$ cat src/rtl/vga_pattern_gen_if.sv
// Video output bundle between the pattern generator and the board pins.
// Latency: none; these are plain wires.
// Backpressure: none; the pixel stream runs freely at one pixel per clock.
//
// master: driven by vga_pattern_gen. It reads mode and drives the sync, position,
//         colour, active_mode and frame_tick signals.
// slave : the consumer side. It drives mode and observes everything else.
interface vga_pattern_gen_if #(
   parameter int CNT_W    = 10,
   parameter int RGB_BITS = 1
);
   logic [1:0]          mode;
   logic                hsync;
   logic                vsync;
   logic                display_on;
   logic [CNT_W-1:0]    pos_x;
   logic [CNT_W-1:0]    pos_y;
   logic [RGB_BITS-1:0] red;
   logic [RGB_BITS-1:0] green;
   logic [RGB_BITS-1:0] blue;
   logic [1:0]          active_mode;
   logic                frame_tick;

   modport master (
      input  mode,
      output hsync, vsync, display_on, pos_x, pos_y,
      output red, green, blue, active_mode, frame_tick
   );

   modport slave (
      output mode,
      input  hsync, vsync, display_on, pos_x, pos_y,
      input  red, green, blue, active_mode, frame_tick
   );
endinterface

$ cat src/rtl/vga_pattern_gen.sv
// VGA sync timing and selectable test-pattern generator (bars, checker, border, mode 3).
// Latency: every output is registered one clock after the counter state it describes.
// Backpressure: none; this is a free-running stream of one pixel per clock.
//
// Ports: clk (pixel clock), reset (synchronous, active-high), vid (vga_pattern_gen_if.master).
//   vid.mode is the requested pattern. It is latched into active_mode on the last clock of a frame.
//   vid.hsync/vsync/display_on/pos_x/pos_y/red/green/blue/frame_tick are aligned to the same pixel.
// Optional feature macro: PATTERN_ANIM_EN. When it is defined, mode 3 is a bouncing white box.
//   When it is undefined, mode 3 draws the colour bars.
module vga_pattern_gen #(
   parameter int H_ACTIVE   = 640,
   parameter int H_FP       = 16,
   parameter int H_SYNC     = 96,
   parameter int H_BP       = 48,
   parameter int V_ACTIVE   = 480,
   parameter int V_FP       = 10,
   parameter int V_SYNC     = 2,
   parameter int V_BP       = 33,
   parameter bit SYNC_POL   = 1'b0,
   parameter int RGB_BITS   = 1,
   parameter int CNT_W      = 10,
   parameter int CHECK_LOG2 = 5,
   parameter int BOX        = 32
) (
   input  logic              clk,
   input  logic              reset,
   vga_pattern_gen_if.master vid
);

   localparam int H_TOTAL = H_ACTIVE + H_FP + H_SYNC + H_BP;
   localparam int V_TOTAL = V_ACTIVE + V_FP + V_SYNC + V_BP;

   localparam logic [CNT_W-1:0] CNT_ONE  = CNT_W'(1);
   localparam logic [CNT_W-1:0] H_LAST   = CNT_W'(H_TOTAL - 1);
   localparam logic [CNT_W-1:0] V_LAST   = CNT_W'(V_TOTAL - 1);
   localparam logic [CNT_W-1:0] H_VIS    = CNT_W'(H_ACTIVE);
   localparam logic [CNT_W-1:0] V_VIS    = CNT_W'(V_ACTIVE);
   localparam logic [CNT_W-1:0] H_EDGE   = CNT_W'(H_ACTIVE - 1);
   localparam logic [CNT_W-1:0] V_EDGE   = CNT_W'(V_ACTIVE - 1);
   localparam logic [CNT_W-1:0] HS_START = CNT_W'(H_ACTIVE + H_FP);
   localparam logic [CNT_W-1:0] HS_END   = CNT_W'(H_ACTIVE + H_FP + H_SYNC);
   localparam logic [CNT_W-1:0] VS_START = CNT_W'(V_ACTIVE + V_FP);
   localparam logic [CNT_W-1:0] VS_END   = CNT_W'(V_ACTIVE + V_FP + V_SYNC);
   localparam logic [CNT_W-1:0] BAR_W    = CNT_W'(H_ACTIVE / 8);

   // Reject parameter sets that the counters or the pattern logic cannot represent.
   if ((H_TOTAL > (1 << CNT_W)) || (V_TOTAL > (1 << CNT_W)) || (BOX > H_ACTIVE) ||
       (BOX > V_ACTIVE) || ((H_ACTIVE % 8) != 0) || (CHECK_LOG2 >= CNT_W)) begin : g_bad_cfg
      $error("vga_pattern_gen: parameter set out of range");
   end

   logic [CNT_W-1:0] h_cnt;
   logic [CNT_W-1:0] v_cnt;
   logic             line_end;
   logic             frame_end;

   assign line_end  = (h_cnt == H_LAST);
   assign frame_end = line_end && (v_cnt == V_LAST);

   always_ff @(posedge clk) begin
      if (reset) begin
         h_cnt <= '0;
         v_cnt <= '0;
      end else if (line_end) begin
         h_cnt <= '0;
         v_cnt <= (v_cnt == V_LAST) ? '0 : v_cnt + CNT_ONE;
      end else begin
         h_cnt <= h_cnt + CNT_ONE;
      end
   end

`ifdef PATTERN_ANIM_EN
   // Bouncing box. The position moves once per frame, on the same clock that latches the mode,
   // so the box never tears mid-frame.
   localparam logic [CNT_W-1:0] BX_MAX  = CNT_W'(H_ACTIVE - BOX);
   localparam logic [CNT_W-1:0] BY_MAX  = CNT_W'(V_ACTIVE - BOX);
   localparam logic [CNT_W:0]   BOX_EXT = (CNT_W+1)'(BOX);

   logic [CNT_W-1:0] bx;
   logic [CNT_W-1:0] by;
   logic [CNT_W-1:0] bx_nxt;
   logic [CNT_W-1:0] by_nxt;
   logic             dx_neg;
   logic             dy_neg;
   logic             in_box;

   assign bx_nxt = dx_neg ? bx - CNT_ONE : bx + CNT_ONE;
   assign by_nxt = dy_neg ? by - CNT_ONE : by + CNT_ONE;

   always_ff @(posedge clk) begin
      if (reset) begin
         bx     <= '0;
         by     <= '0;
         dx_neg <= 1'b0;
         dy_neg <= 1'b0;
      end else if (frame_end) begin
         bx <= bx_nxt;
         by <= by_nxt;
         if (bx_nxt == BX_MAX) begin
            dx_neg <= 1'b1;
         end else if (bx_nxt == '0) begin
            dx_neg <= 1'b0;
         end
         if (by_nxt == BY_MAX) begin
            dy_neg <= 1'b1;
         end else if (by_nxt == '0) begin
            dy_neg <= 1'b0;
         end
      end
   end

   // The upper bound is computed one bit wider so that bx+BOX cannot wrap.
   assign in_box = ({1'b0, h_cnt} >= {1'b0, bx}) && ({1'b0, h_cnt} < ({1'b0, bx} + BOX_EXT)) &&
                   ({1'b0, v_cnt} >= {1'b0, by}) && ({1'b0, v_cnt} < ({1'b0, by} + BOX_EXT));
`endif

   logic       visible;
   logic       hs_act;
   logic       vs_act;
   logic [2:0] idx_bars;
   logic [2:0] idx_checker;
   logic [2:0] idx_border;
   logic [2:0] idx_sel;

   // A colour index is {R,G,B}. Blanking is applied at the output register.
   always_comb begin
      visible     = (h_cnt < H_VIS) && (v_cnt < V_VIS);
      hs_act      = (h_cnt >= HS_START) && (h_cnt < HS_END);
      vs_act      = (v_cnt >= VS_START) && (v_cnt < VS_END);
      idx_bars    = 3'(h_cnt / BAR_W);
      idx_checker = {3{h_cnt[CHECK_LOG2] ^ v_cnt[CHECK_LOG2]}};
      idx_border  = {3{(h_cnt == '0) || (h_cnt == H_EDGE) || (v_cnt == '0) || (v_cnt == V_EDGE)}};
      idx_sel     = idx_bars;
      case (vid.active_mode)
         2'd1:    idx_sel = idx_checker;
         2'd2:    idx_sel = idx_border;
`ifdef PATTERN_ANIM_EN
         2'd3:    idx_sel = {3{in_box}};
`endif
         default: idx_sel = idx_bars;
      endcase
   end

   always_ff @(posedge clk) begin
      if (reset) begin
         vid.hsync       <= ~SYNC_POL;
         vid.vsync       <= ~SYNC_POL;
         vid.display_on  <= 1'b0;
         vid.pos_x       <= '0;
         vid.pos_y       <= '0;
         vid.red         <= '0;
         vid.green       <= '0;
         vid.blue        <= '0;
         vid.active_mode <= 2'd0;
         vid.frame_tick  <= 1'b0;
      end else begin
         vid.hsync      <= hs_act ? SYNC_POL : ~SYNC_POL;
         vid.vsync      <= vs_act ? SYNC_POL : ~SYNC_POL;
         vid.display_on <= visible;
         vid.pos_x      <= h_cnt;
         vid.pos_y      <= v_cnt;
         vid.red        <= {RGB_BITS{idx_sel[2] & visible}};
         vid.green      <= {RGB_BITS{idx_sel[1] & visible}};
         vid.blue       <= {RGB_BITS{idx_sel[0] & visible}};
         vid.frame_tick <= (h_cnt == '0) && (v_cnt == '0);
         if (frame_end) begin
            vid.active_mode <= vid.mode;
         end
      end
   end

endmodule

$ cat src/flat_wrapper.sv
// flat-port wrapper written by rule: the top's interface ports become plain ports
module vga_pattern_gen_flat 
#(
   parameter int H_ACTIVE   = 640,
   parameter int H_FP       = 16,
   parameter int H_SYNC     = 96,
   parameter int H_BP       = 48,
   parameter int V_ACTIVE   = 480,
   parameter int V_FP       = 10,
   parameter int V_SYNC     = 2,
   parameter int V_BP       = 33,
   parameter bit SYNC_POL   = 1'b0,
   parameter int RGB_BITS   = 1,
   parameter int CNT_W      = 10,
   parameter int CHECK_LOG2 = 5,
   parameter int BOX        = 32
)
  (clk, reset, vid_mode, vid_hsync, vid_vsync, vid_display_on, vid_pos_x, vid_pos_y, vid_red, vid_green, vid_blue, vid_active_mode, vid_frame_tick);
  vga_pattern_gen_if #(.CNT_W(CNT_W), .RGB_BITS(RGB_BITS)) vid_i ();
  input  logic clk;
  input  logic reset;
  input wire logic [$bits(vid_i.mode)-1:0] vid_mode;
  output wire logic [$bits(vid_i.hsync)-1:0] vid_hsync;
  output wire logic [$bits(vid_i.vsync)-1:0] vid_vsync;
  output wire logic [$bits(vid_i.display_on)-1:0] vid_display_on;
  output wire logic [$bits(vid_i.pos_x)-1:0] vid_pos_x;
  output wire logic [$bits(vid_i.pos_y)-1:0] vid_pos_y;
  output wire logic [$bits(vid_i.red)-1:0] vid_red;
  output wire logic [$bits(vid_i.green)-1:0] vid_green;
  output wire logic [$bits(vid_i.blue)-1:0] vid_blue;
  output wire logic [$bits(vid_i.active_mode)-1:0] vid_active_mode;
  output wire logic [$bits(vid_i.frame_tick)-1:0] vid_frame_tick;
  assign vid_i.mode = vid_mode;
  assign vid_hsync = vid_i.hsync;
  assign vid_vsync = vid_i.vsync;
  assign vid_display_on = vid_i.display_on;
  assign vid_pos_x = vid_i.pos_x;
  assign vid_pos_y = vid_i.pos_y;
  assign vid_red = vid_i.red;
  assign vid_green = vid_i.green;
  assign vid_blue = vid_i.blue;
  assign vid_active_mode = vid_i.active_mode;
  assign vid_frame_tick = vid_i.frame_tick;
  vga_pattern_gen #(.H_ACTIVE(H_ACTIVE), .H_FP(H_FP), .H_SYNC(H_SYNC), .H_BP(H_BP), .V_ACTIVE(V_ACTIVE), .V_FP(V_FP), .V_SYNC(V_SYNC), .V_BP(V_BP), .SYNC_POL(SYNC_POL), .RGB_BITS(RGB_BITS), .CNT_W(CNT_W), .CHECK_LOG2(CHECK_LOG2), .BOX(BOX)) u_core (.clk(clk), .reset(reset), .vid(vid_i));
endmodule
$ cat config.mk
export PLATFORM = asap7
export DESIGN_NAME = vga_pattern_gen_flat
export DESIGN_NICKNAME = d
export VERILOG_FILES = /design/src/rtl/vga_pattern_gen_if.sv /design/src/rtl/vga_pattern_gen.sv /design/src/flat_wrapper.sv
export SDC_FILE = /design/constraint.sdc
export NUM_CORES = 1
export LEC_CHECK = 0
export BUFFER_PORTS_ARGS = -buffer_cell BUFx2_ASAP7_75t_R
export CAP_MARGIN = 10
export CELL_PAD_IN_SITES_DETAIL_PLACEMENT = 1
export CELL_PAD_IN_SITES_GLOBAL_PLACEMENT = 1
export CORE_ASPECT_RATIO = 1.1
export CORE_UTILIZATION = 30
export CORNER = TC
export CTS_CLUSTER_SIZE = 16
export DETAILED_ROUTE_END_ITERATION = 8
export PLACE_DENSITY = 0.68
export RECOVER_POWER = 25
export SLEW_MARGIN = 20
export SYNTH_ARGS = -nofsm -noshare
export SYNTH_HDL_FRONTEND = slang
export SYNTH_SLANG_ARGS = --single-unit
$ cat constraint.sdc
# times in ps, capacitances in fF
create_clock -name clk -period 363 [get_ports clk]
set_clock_uncertainty 10 [all_clocks]
set_input_delay 36.3 -clock clk [delete_from_list [all_inputs] [get_ports clk]]
set_output_delay 36.3 -clock clk [all_outputs]
set_load 3 [all_outputs]
# Yosys cells after proc, flatten, opt, wreduce, memory -nomap -nowiden
# Index checks and enable logic that the tools add are counted.
[classes]
addsub = 2
n_div = 1
n_lt_le_gt_ge = 6
eq_ne = 6
mux = 4
bitwise_logic = 4
reduce_logical = 11
[op_table]
columns = ["cell", "count"]
rows = [
  ["$eq 10x10->1 const B", 3],
  ["$add 10x1->10 const B", 2],
  ["$logic_not 10->1", 2],
  ["$lt 10x10->1 const B", 2],
  ["$lt 10x9->1 const B", 2],
  ["$div 10x7->10 const B", 1],
  ["$eq 10x9->1 const B", 1],
  ["$ge 10x10->1 const B", 1],
  ["$ge 10x9->1 const B", 1],
  ["$mux 10", 1],
  ["$pmux 3 s2", 1],
  ["$logic_and 1x1->1", 5],
  ["$and 1x1->1", 3],
  ["$logic_or 1x1->1", 3],
  ["$eq 2x1->1 const B", 1],
  ["$eq 2x2->1 const B", 1],
  ["$mux 1", 2],
  ["$reduce_or 2->1", 1],
  ["$xor 1x1->1", 1],
]
[totals]
register_bits = 49
input_bits = 4
output_inout_bits = 29

# Logic depth before layout (Yosys ltp)
# Gate-level depths: netlist of run 1.
[logic_depth]
ltp_word = 6
mapped_depth = 8

# Worst setup path before layout of run 1
# No wires, ideal clock.
[synth_path]
path_type = "register -> register"
start = "register u_core.h_cnt[4]"
end = "register u_core.v_cnt[7]"
setup_time_ps = 14.9
arrival_time_ps = 287.5
required_time_ps = 338.1
path_slack_ps = 50.5
stages_incl_launch_ff = 8
n_path_buf = 2
period_less_slack_ps = 312.5
path_cell_list = "DFFHQNx1 BUFx6f OR5x1 BUFx6f OR3x2 OR4x1 XOR2x2 AND2x4"
[synth_between]
elab_chain_len = 1
[synth_rtl]
columns = ["item", "line", "rtl"]
rows = [
  ["start, declared", "vga_pattern_gen.sv:52", "logic [CNT_W-1:0] h_cnt;"],
  ["start signal, assigned", "vga_pattern_gen.sv:68", "h_cnt <= h_cnt + CNT_ONE;"],
  ["$eq 10x10->1", "vga_pattern_gen.sv:57", "assign line_end = (h_cnt == H_LAST);"],
  ["end signal, assigned", "vga_pattern_gen.sv:66", "v_cnt <= (v_cnt == V_LAST) ? '0 : v_cnt + CNT_ONE;"],
  ["end, declared", "vga_pattern_gen.sv:53", "logic [CNT_W-1:0] v_cnt;"],
]
# No other way between the ends.
# A chain may end at the register's enable or synchronous reset.

# Worst setup path in the final report of run 1
[layout_path]
start = "register u_core.h_cnt[6]"
end = "register u_core.v_cnt[7]"
# Same word-level chain as after synthesis.

==> results by group, run 1 <==
Placed design
  • Place WS: 37.7 ps
  • Buffers on Ports: 32
  • Gpl congestion: 0.543
  • Area after DPL: around 36 um^2
  • Dpl cells: between 300 and 400
  • DP HPWL: 437 um

Floorplanning
  • Top-level I/O count: 33
  • Core area: about 100 um^2
  • Row cnt: 39
  • Die Wd: approximately 12 um
  • Height of the die: about 13 um
  • Initial Utilization: 0.310
  • Die area: 151 um^2

Finish
  • # diodes: 0
  • Fin util: 0.362
  • Final instance area: approximately 37 um^2
  • Fillers: about 620
  • Multi-input logic area: roughly 14 um^2
  • Layout Cells excl Fill: roughly 370
  • Register cell area after layout: ~14 um^2
  • Nets: slightly below 300
  • Most frequent cells in the layout: BUFx2 (50), DFFHQNx1 (49), INVx1 (42)
  • P&R area growth vs syn: 17.1%
  • Share of cells above drive strength 1: 0.347
  • Commonest non-fill, non-tap cell in the layout: BUFx2

Synth
  • #FFs+latches synth: 49
  • Synthesized instance count: ~250
  • Register area share after synthesis: 0.451
  • Net Count, Synth: approximately 250
  • Avg Inst Size Synth: 0.128 um^2
  • Mapped cell area: roughly 32 um^2
  • Synthesis warning total: 1
  • Post-synthesis cell type count: 27

Worst setup path
  • Worst path buffer plus inverter count: 1
  • CP Class: reg2reg
  • Cells along the critical path: INVx1 -> OR5x1 -> OR3x2 -> OR4x1 -> XOR2x2 -> AND2x4
  • Startpoint types: register
  • Critical Path RT: around 400 ps
  • Worst path max stage delay: between 60 and 70 ps
  • Crit-path max FO: 7
  • Slowest stage cell on the critical path: OR5x1
  • Kind of end point of the critical path: register
  • Crit path DAT: 367 ps
  • Worst path top cell family by delay: simple AND/OR/NAND/NOR gates

Routing
  • M2 Wirelength: 235 um
  • M4 Routed Length: just over 50 um
  • Vias per inst: 5.61
  • Routed vias: 2,055
  • 1st-iter DRT viols: 35
  • Antenna Nets Post-Route: 0
  • Drt first pass iters: 3
  • Number of remaining DRC errors: 0
  • DR WL M3: between 200 and 300 um
  • WL/cell: 1.54 um
  • Drt total wl: about 560 um

Global route
  • M4 Track Usage GR: 0.0188
  • Total GRT Usage: 0.0474
  • Largest net degree at the start of global routing: 23
  • Gr ovfl total: 0
  • Number of global-route vias before repair: 2,042
  • Grt M2 use: 0.105
  • M3 Usage GRT: 0.0945
  • GR peak layer: M2
  • First-pass GRT wire length: 939 um

Clock tree
  • CTS tree: done
  • H-tree levels: 2
  • CTS buffer count: 5
  • Clock sinks: 49
  • Clk buf depth: 2
  • Reg clk slew, reported paths: around 46 ps
  • Clock Tree Root: BUFx2
  • Later-pin clock latency in the skew report: roughly 58 ps

Power
  • P per Cell Area: 7360 nW/um^2
  • Pwr Total: 0.273 mW
  • IR drop worst, VDD: between 0.0015 and 0.002 V
  • Leak pwr: around 36 nW

Min path
  • Worst hold path class: in2reg

STA
  • Pins Over Slew Limit: 0
  • Fin Hold WS: approximately 10 ps
  • Final period utilization: 0.911
  • Worst Setup Slack, final: about 32 ps
  • Setup violators final: 0
  • Post-layout minimum cycle time: around 330 ps
  • Setup_tns: 0 ps
  • FMAX: between 3000 and 4000 MHz
  • Worst Max-Slew Pin Slew: about 120 ps
  • Final hold viol count: 0
  • RSZ-0062 raised after global routing: false
  • Slew headroom: 0.618

Run status
  • Run status: finished, final reports clean

Job
  • Max-cap violations: 0
layer usage:
| metal | share of wire | vias up |
|---|---|---|
| M7 | 0 | - |
| M6 | 0 | 0 |
| M5 | 0.021 | 0 |
| M4 | 0.090 | 15 |
| M3 | 0.47 | 65 |
| M2 | 0.42 | 1104 |
| M1 | - | 871 |
state kept, by name, indices dropped and copies added, names as in the netlist:
register	count
u_core.vid.active_mode	2
u_core.vid.pos_x	10
u_core.v_cnt	10
u_core.vid.blue	1
u_core.h_cnt	10
u_core.vid.vsync	1
u_core.vid.display_on	1
u_core.vid.frame_tick	1
u_core.vid.hsync	1
u_core.vid.red	1
u_core.vid.green	1
u_core.vid.pos_y	10
what timing repair did:
| item | 4_1_cts | 5_1_grt |
|---|---|---|
| endpoints found under the hold margin | 2 | 0 |
| setup buffers | 0 | 0 |
| gates resized for setup | 0 | 0 |
| hold buffers | 2 | 0 |
cell families after synthesis:
logic type | count (synthesis) | synth area share
AND/OR/NAND/NOR | 102 | 0.297
AO/OA/AOI/OAI | 29 | 0.0989
flip-flops | 49 | 0.451
XOR/XNOR | 10 | 0.0511
buffers and inverters | 58 | 0.102
cell usage after synthesis:
cell,count,area [um^2]
OR5x1,5,0.583
AO32x1,2,0.233
BUFx6f,3,0.437
AND3x1,16,1.40
OR3x1,13,1.14
OR3x2,1,0.102
OA222x2,1,0.175
NAND2x1,12,1.05
OR2x2,7,0.612
AND2x4,2,0.292
OA21x2,9,0.919
OAI21x1,7,0.816
INVx1,42,1.84
AND4x1,5,0.510
DFFHQNx1,49,14.3
XNOR2x2,3,0.481
XNOR2x1,1,0.175
NOR2x1,22,1.92
OA211x2,3,0.350
XOR2x2,6,0.962
AND2x2,12,1.05
AND5x1,2,0.233
BUFx3,1,0.0875
BUFx2,12,0.875
AOI21x1,1,0.117
OR4x1,5,0.510
AO21x1,6,0.525
path summary, 6_finish.rpt:
| kind | start | endpoint | slack (ps) | cells after the start |
|---|---|---|---|---|
| worst min-delay path | vid_mode[0] | u_core.vid.active_mode[0] | 10 | 3 |
| worst min register to register | u_core.v_cnt[8] | u_core.vid.pos_y[8] | 54 | 1 |
| worst max-delay path | u_core.h_cnt[6] | u_core.v_cnt[7] | 32 | 6 |
| worst max register to register | u_core.h_cnt[6] | u_core.v_cnt[7] | 32 | 6 |
power by group:
group          switching [mW]  total, mW  internal (mW)
logic                 0.00753     0.0131        0.00559
registers            0.000662      0.161          0.160
clock network          0.0514     0.0989         0.0475
total                  0.0596      0.273          0.213
tightest hold or removal path: stages:
cell,delay [ps]
BUFx2,15
BUFx2,17
OA211x2,30
layout make-up:
class,count,share of cell area
tap,78,0.0613
clock inverter,1,0.00197
clock buffer,7,0.0248
timing repair buffer,48,0.0955
sequential,49,0.385
multi-input combinational,141,0.382
inverter,42,0.0495
No activity file was read; power rests on OpenSTA's default activity.
==> run 2: changes to the inputs <==
- PLACE_DENSITY: 0.68 -> not set
- PLACE_DENSITY_LB_ADDON: not set -> 0.1
- REMOVE_ABC_BUFFERS: not set -> 1
==> run 2 against run 1 <==
Wire length grew 5.1%. Core utilization shrank 0.34 points. Critical path depth shrank 1. Count of clock-buffer cells in the layout shrank 1. Flip-flop and latch count is the same. Setup slack gained 5.4 ps. Via count shrank 2.1%.
==> results by group, run 2 (synthesized netlist as in run 1, its figures left out) <==
Clock tree
  • Clock Tree Root: BUFx2 (unchanged)
  • CTS buffer count: 5 (unchanged)
  • Reg clk slew, reported paths: 42 ps (was 46 ps)
  • H-tree levels: 2 (unchanged)
  • CTS resizes: 0 (unchanged)
  • Clk buf depth: 2 (unchanged)
  • CTS tree: done (unchanged)
  • Later-pin clock latency in the skew report: 57 ps (was 58 ps)
  • Clock sinks: 49 (unchanged)

Worst setup path
  • CP Class: reg2reg (unchanged)
  • Startpoint types: register (unchanged)
  • Kind of end point of the critical path: register (unchanged)
  • Critical Path RT: 400 ps (about the same)
  • Crit-path max FO: 10 (was 7)
  • Crit path DAT: 362 ps (was 367 ps)

STA
  • Final period utilization: 0.896 (was 0.911)
  • Pins Over Slew Limit: 0 (unchanged)
  • Slew headroom: 0.614 (was 0.618)
  • Post-layout minimum cycle time: 325 ps (was 331 ps)
  • RSZ-0062 raised after global routing: false (unchanged)
  • FMAX: 3070 MHz (was 3020 MHz)
  • Setup_tns: 0 ps (unchanged)
  • Setup violators final: 0 (unchanged)
  • Final hold viol count: 0 (unchanged)
  • Worst Setup Slack, final: 37.7 ps (was 32.4 ps)
  • Worst Max-Slew Pin Slew: 124 ps (was 122 ps)

Routing
  • Drt first pass iters: 2 (was 3)
  • Antenna Nets Post-Route: 0 (unchanged)
  • Routed vias: 2,012 (was 2,055)
  • Drt total wl: 593 um (was 564 um)
  • Number of remaining DRC errors: 0 (unchanged)
  • WL/cell: 1.62 um (was 1.54 um)
  • 1st-iter DRT viols: 52 (was 35)
  • Vias per inst: 5.51 (was 5.61)

Finish
  • Register cell area after layout: 14.3 um^2 (unchanged)
  • Multi-input logic area: 14.2 um^2 (unchanged)
  • Share of cells above drive strength 1: 0.345 (was 0.347)
  • Most frequent cells in the layout: BUFx2 (51), DFFHQNx1 (49), INVx1 (42) (was BUFx2 (50), DFFHQNx1 (49), INVx1 (42))
  • Fin util: 0.359 (was 0.362)
  • Nets: 292 (was 291)
  • Commonest non-fill, non-tap cell in the layout: BUFx2 (unchanged)
  • # diodes: 0 (unchanged)
  • Final instance area: 36.7 um^2 (was 37.1 um^2)
  • Fillers: 629 (was 623)
  • P&R area growth vs syn: 16.0% (was 17.1%)

Global route
  • Total GRT Usage: 0.0512 (was 0.0474)
  • First-pass GRT wire length: 980 um (was 939 um)
  • Number of global-route vias before repair: 2,045 (was 2,042)
  • Largest net degree at the start of global routing: 23 (unchanged)
  • Gr ovfl total: 0 (unchanged)

Placed design
  • DP HPWL: 435 um (was 437 um)
  • Place WS: 39.3 ps (was 37.7 ps)
  • Area after DPL: 36.2 um^2 (was 36.1 um^2)
  • Buffers on Ports: 32 (unchanged)
  • Gpl congestion: 0.497 (was 0.543)

Job
  • Max-cap violations: 0 (unchanged)

Floorplanning
  • Row cnt: 39 (unchanged)
  • Core area: 102 um^2 (unchanged)
  • Initial Utilization: 0.310 (unchanged)
  • Height of the die: 12.8 um (unchanged)
  • Top-level I/O count: 33 (unchanged)
  • Die area: 151 um^2 (unchanged)
  • Die Wd: 11.8 um (unchanged)

Power
  • Pwr Total: 0.247 mW (was 0.273 mW)
  • IR drop worst, VDD: 0.00147 V (was 0.00183 V)
  • P per Cell Area: 6730 nW/um^2 (was 7360 nW/um^2)
  • Leak pwr: 35.7 nW (was 36.2 nW)

Run status
  • Run status: finished, final reports clean (unchanged)

Min path
  • Worst hold path class: in2reg (unchanged)
run 2: changes by cell type in the layout (fill, tap and decap cells not counted):
cell | previous run | this run
BUFx10 | 0 | 1
BUFx2 | 50 | 51
BUFx24 | 1 | 0
BUFx4f | 1 | 0
INVx3 | 1 | 0
run 2: worst paths after layout:
| kind | slack [ps] | cells after the start | end | start |
|---|---|---|---|---|
| worst max register to register | 38 | 5 | u_core.v_cnt[7] | u_core.h_cnt[4] |
| worst min-delay path | 10 | 3 | u_core.vid.active_mode[1] | vid_mode[1] |
| worst max-delay path | 38 | 5 | u_core.v_cnt[7] | u_core.h_cnt[4] |
| worst min register to register | 53 | 1 | u_core.vid.pos_y[7] | u_core.v_cnt[7] |
run 2: worst max-delay path, stage by stage, from the launching register on:
cell      delay (ps)
DFFHQNx1          60
OR5x1             81
OR3x2             61
OR4x1             47
XOR2x2            37
AND2x4            18
run 2: where the power goes:
| part | leakage (nW) | total, mW | internal (mW) | switching [mW] |
|---|---|---|---|---|
| Clock | 0.648 | 0.0732 | 0.0257 | 0.0475 |
| Combinational | 24.3 | 0.0133 | 0.00559 | 0.00771 |
| Sequential | 10.7 | 0.161 | 0.160 | 0.000631 |
| Total | 35.7 | 0.247 | 0.192 | 0.0558 |
run 2: layout make-up:
cell class	count	share of cell area
Clock buffer	6	0.0155
Inverter	42	0.0500
Multi-Input combinational cell	141	0.385
Sequential cell	49	0.389
Tap cell	78	0.0619
Timing Repair Buffer	49	0.0984
run 2: repair_timing:
action / CTS / global route
hold endpoints to repair: 2 / 0
hold buffers: 2 / 0
setup buffers: 0 / 0
run 2: per-stage QoR:
step	hold WS, ps	instances
floorplan	21.8	232
global placement	57.3	357
detailed placement	53.7	357
CTS	7.68	365
global route	4.88	365
finish	10.5	365
run 2: per-layer routing:
layer | track usage | wire length [um] | vias to the layer above
M7 | 0 | 0 | -
M3 | 0.0971 | 273 | 55
M1 | - | - | 871
M5 | 0.0199 | 18 | 0
M6 | 0 | 0 | 0
M4 | 0.0186 | 37 | 22
M2 | 0.116 | 263 | 1064
==> run 3: changes to the inputs <==
- clock period: 363 -> 380 ps (I/O delays scaled with it)
==> run 3 against run 2 <==
Die area unchanged. First-iteration DRC count decreased by 37%. Total power decreased by 4.3%. Non-clock buffer count decreased by 5. Clock power decreased by 2.9%. Critical path depth unchanged. Hold slack improved by 0.53 ps. Register-to-register slack got worse by 4 ps. Largest cell class unchanged. Highest routed layer unchanged.
==> results by group, run 3 (synthesized netlist as in run 1, its figures left out) <==
Run status
  • Run status: finished, final reports clean (unchanged)

Routing
  • M2 Wirelength: 254 um (was 263 um)
  • Vias per inst: 5.55 (was 5.51)
  • WL/cell: 1.65 um (was 1.62 um)
  • Number of remaining DRC errors: 0 (unchanged)
  • Drt total wl: 596 um (was 593 um)
  • DR WL M3: 282 um (was 273 um)
  • Top sig layer: M5 (unchanged)
  • M4 Routed Length: 40 um (was 37 um)
  • Routed vias: 2,008 (was 2,012)
  • Antenna Nets Post-Route: 0 (unchanged)
  • Drt first pass iters: 2 (unchanged)
  • 1st-iter DRT viols: 33 (was 52)

Global route
  • Largest net degree at the start of global routing: 23 (unchanged)
  • Total GRT Usage: 0.0511 (was 0.0512)
  • Gr ovfl total: 0 (unchanged)
  • Number of global-route vias before repair: 1,986 (was 2,045)
  • First-pass GRT wire length: 957 um (was 980 um)

Power
  • Pwr Total: 0.237 mW (was 0.247 mW)
  • IR drop worst, VDD: 0.00166 V (was 0.00147 V)
  • P per Cell Area: 6500 nW/um^2 (was 6730 nW/um^2)
  • Leak pwr: 34.9 nW (was 35.7 nW)

STA
  • FMAX: 2890 MHz (was 3070 MHz)
  • Post-layout minimum cycle time: 347 ps (was 325 ps)
  • Worst Max-Slew Pin Slew: 123 ps (was 124 ps)
  • Final hold viol count: 0 (unchanged)
  • Pins Over Slew Limit: 0 (unchanged)
  • Slew headroom: 0.616 (was 0.614)
  • Final period utilization: 0.912 (was 0.896)
  • Setup_tns: 0 ps (unchanged)
  • Setup violators final: 0 (unchanged)
  • RSZ-0062 raised after global routing: false (unchanged)

Clock tree
  • CTS tree: done (unchanged)
  • Later-pin clock latency in the skew report: 59 ps (was 57 ps)
  • CTS buffer count: 5 (unchanged)
  • Clock sinks: 49 (unchanged)
  • Clock Tree Root: BUFx2 (unchanged)
  • Clk buf depth: 2 (unchanged)
  • Post-CTS Setup Inserts: 0 (unchanged)
  • H-tree levels: 2 (unchanged)
  • Reg clk slew, reported paths: 44 ps (was 42 ps)

Worst setup path
  • Kind of end point of the critical path: register (unchanged)
  • Startpoint types: register (unchanged)
  • Critical Path RT: 417 ps (was 400 ps)
  • Crit path DAT: 383 ps (was 362 ps)
  • CP Class: reg2reg (unchanged)
  • Crit-path max FO: 10 (unchanged)

Finish
  • Nets: 287 (was 292)
  • Commonest non-fill, non-tap cell in the layout: DFFHQNx1 (was BUFx2)
  • Fin util: 0.356 (was 0.359)
  • Most frequent cells in the layout: DFFHQNx1 (49), BUFx2 (48), INVx1 (42) (was BUFx2 (51), DFFHQNx1 (49), INVx1 (42))
  • Share of cells above drive strength 1: 0.338 (was 0.345)
  • Fillers: 602 (was 629)
  • P&R area growth vs syn: 15.0% (was 16.0%)
  • # diodes: 0 (unchanged)

Floorplanning
  • Row cnt: 39 (unchanged)
  • Top-level I/O count: 33 (unchanged)
  • Height of the die: 12.8 um (unchanged)
  • Die area: 151 um^2 (unchanged)
  • Core area: 102 um^2 (unchanged)
  • Initial Utilization: 0.310 (unchanged)
  • Die Wd: 11.8 um (unchanged)

Placed design
  • Gpl congestion: 0.493 (was 0.497)
  • DP HPWL: 428 um (was 435 um)
  • Buffers on Ports: 32 (unchanged)

Job
  • Max-cap violations: 0 (unchanged)

Min path
  • Worst hold path class: in2reg (unchanged)
[run 3: through the flow]
step	std cells	worst slack [ps]	cell area [um^2]	hold WS, ps
after floorplan	232	21.4	30.3	23.5
after global placement	352	42.9	35.8	56.1
after detailed placement	352	38.8	35.8	55.0
after CTS	362	36.8	36.5	8.14
after global routing	362	28.1	36.4	4.70
final	362	33.5	36.4	11.0
[run 3: routing by layer]
layer	up-vias	GRT usage
M3	71	0.0997
M2	1052	0.111
M4	21	0.0196
M7	-	0
M1	864	-
M5	0	0.0196
M6	0	0
[run 3: worst max-delay path: stages (launching register included)]
cell	delay (ps)
DFFHQNx1	80
OR5x1	82
OR3x2	60
OR4x1	46
XOR2x2	37
AND2x4	18
[run 3: final cells by class]
class / count / area (um^2) / share of cell area
Sequential cell: 49 / 14.3 / 0.392
Multi-Input combinational cell: 141 / 14.2 / 0.389
Timing Repair Buffer: 44 / 3.24 / 0.0889
Tap cell: 78 / 2.27 / 0.0625
Inverter: 42 / 1.84 / 0.0504
Clock buffer: 7 / 0.554 / 0.0152
Clock inverter: 1 / 0.0729 / 0.00200
[run 3: repair_timing]
item,4_1_cts,5_1_grt
hold buffers,2,0
hold endpoints to repair,2,0
gates resized for setup,0,0
[run 3: path summary, 6_finish.rpt]
path	start	endpoint	slack, ps	cells after the start
setup / recovery	u_core.h_cnt[1]	u_core.v_cnt[7]	33	5
hold reg to reg	u_core.v_cnt[7]	u_core.vid.pos_y[7]	54	1
setup reg to reg	u_core.h_cnt[1]	u_core.v_cnt[7]	33	5
hold / removal	vid_mode[0]	u_core.vid.active_mode[0]	11	3
[run 3: power breakdown]
group          switching, mW  total (mW)  internal, mW  leakage, nW
clock network         0.0492      0.0711        0.0219        0.622
registers            0.00137       0.154         0.153         10.7
logic                0.00641      0.0113       0.00489         23.6
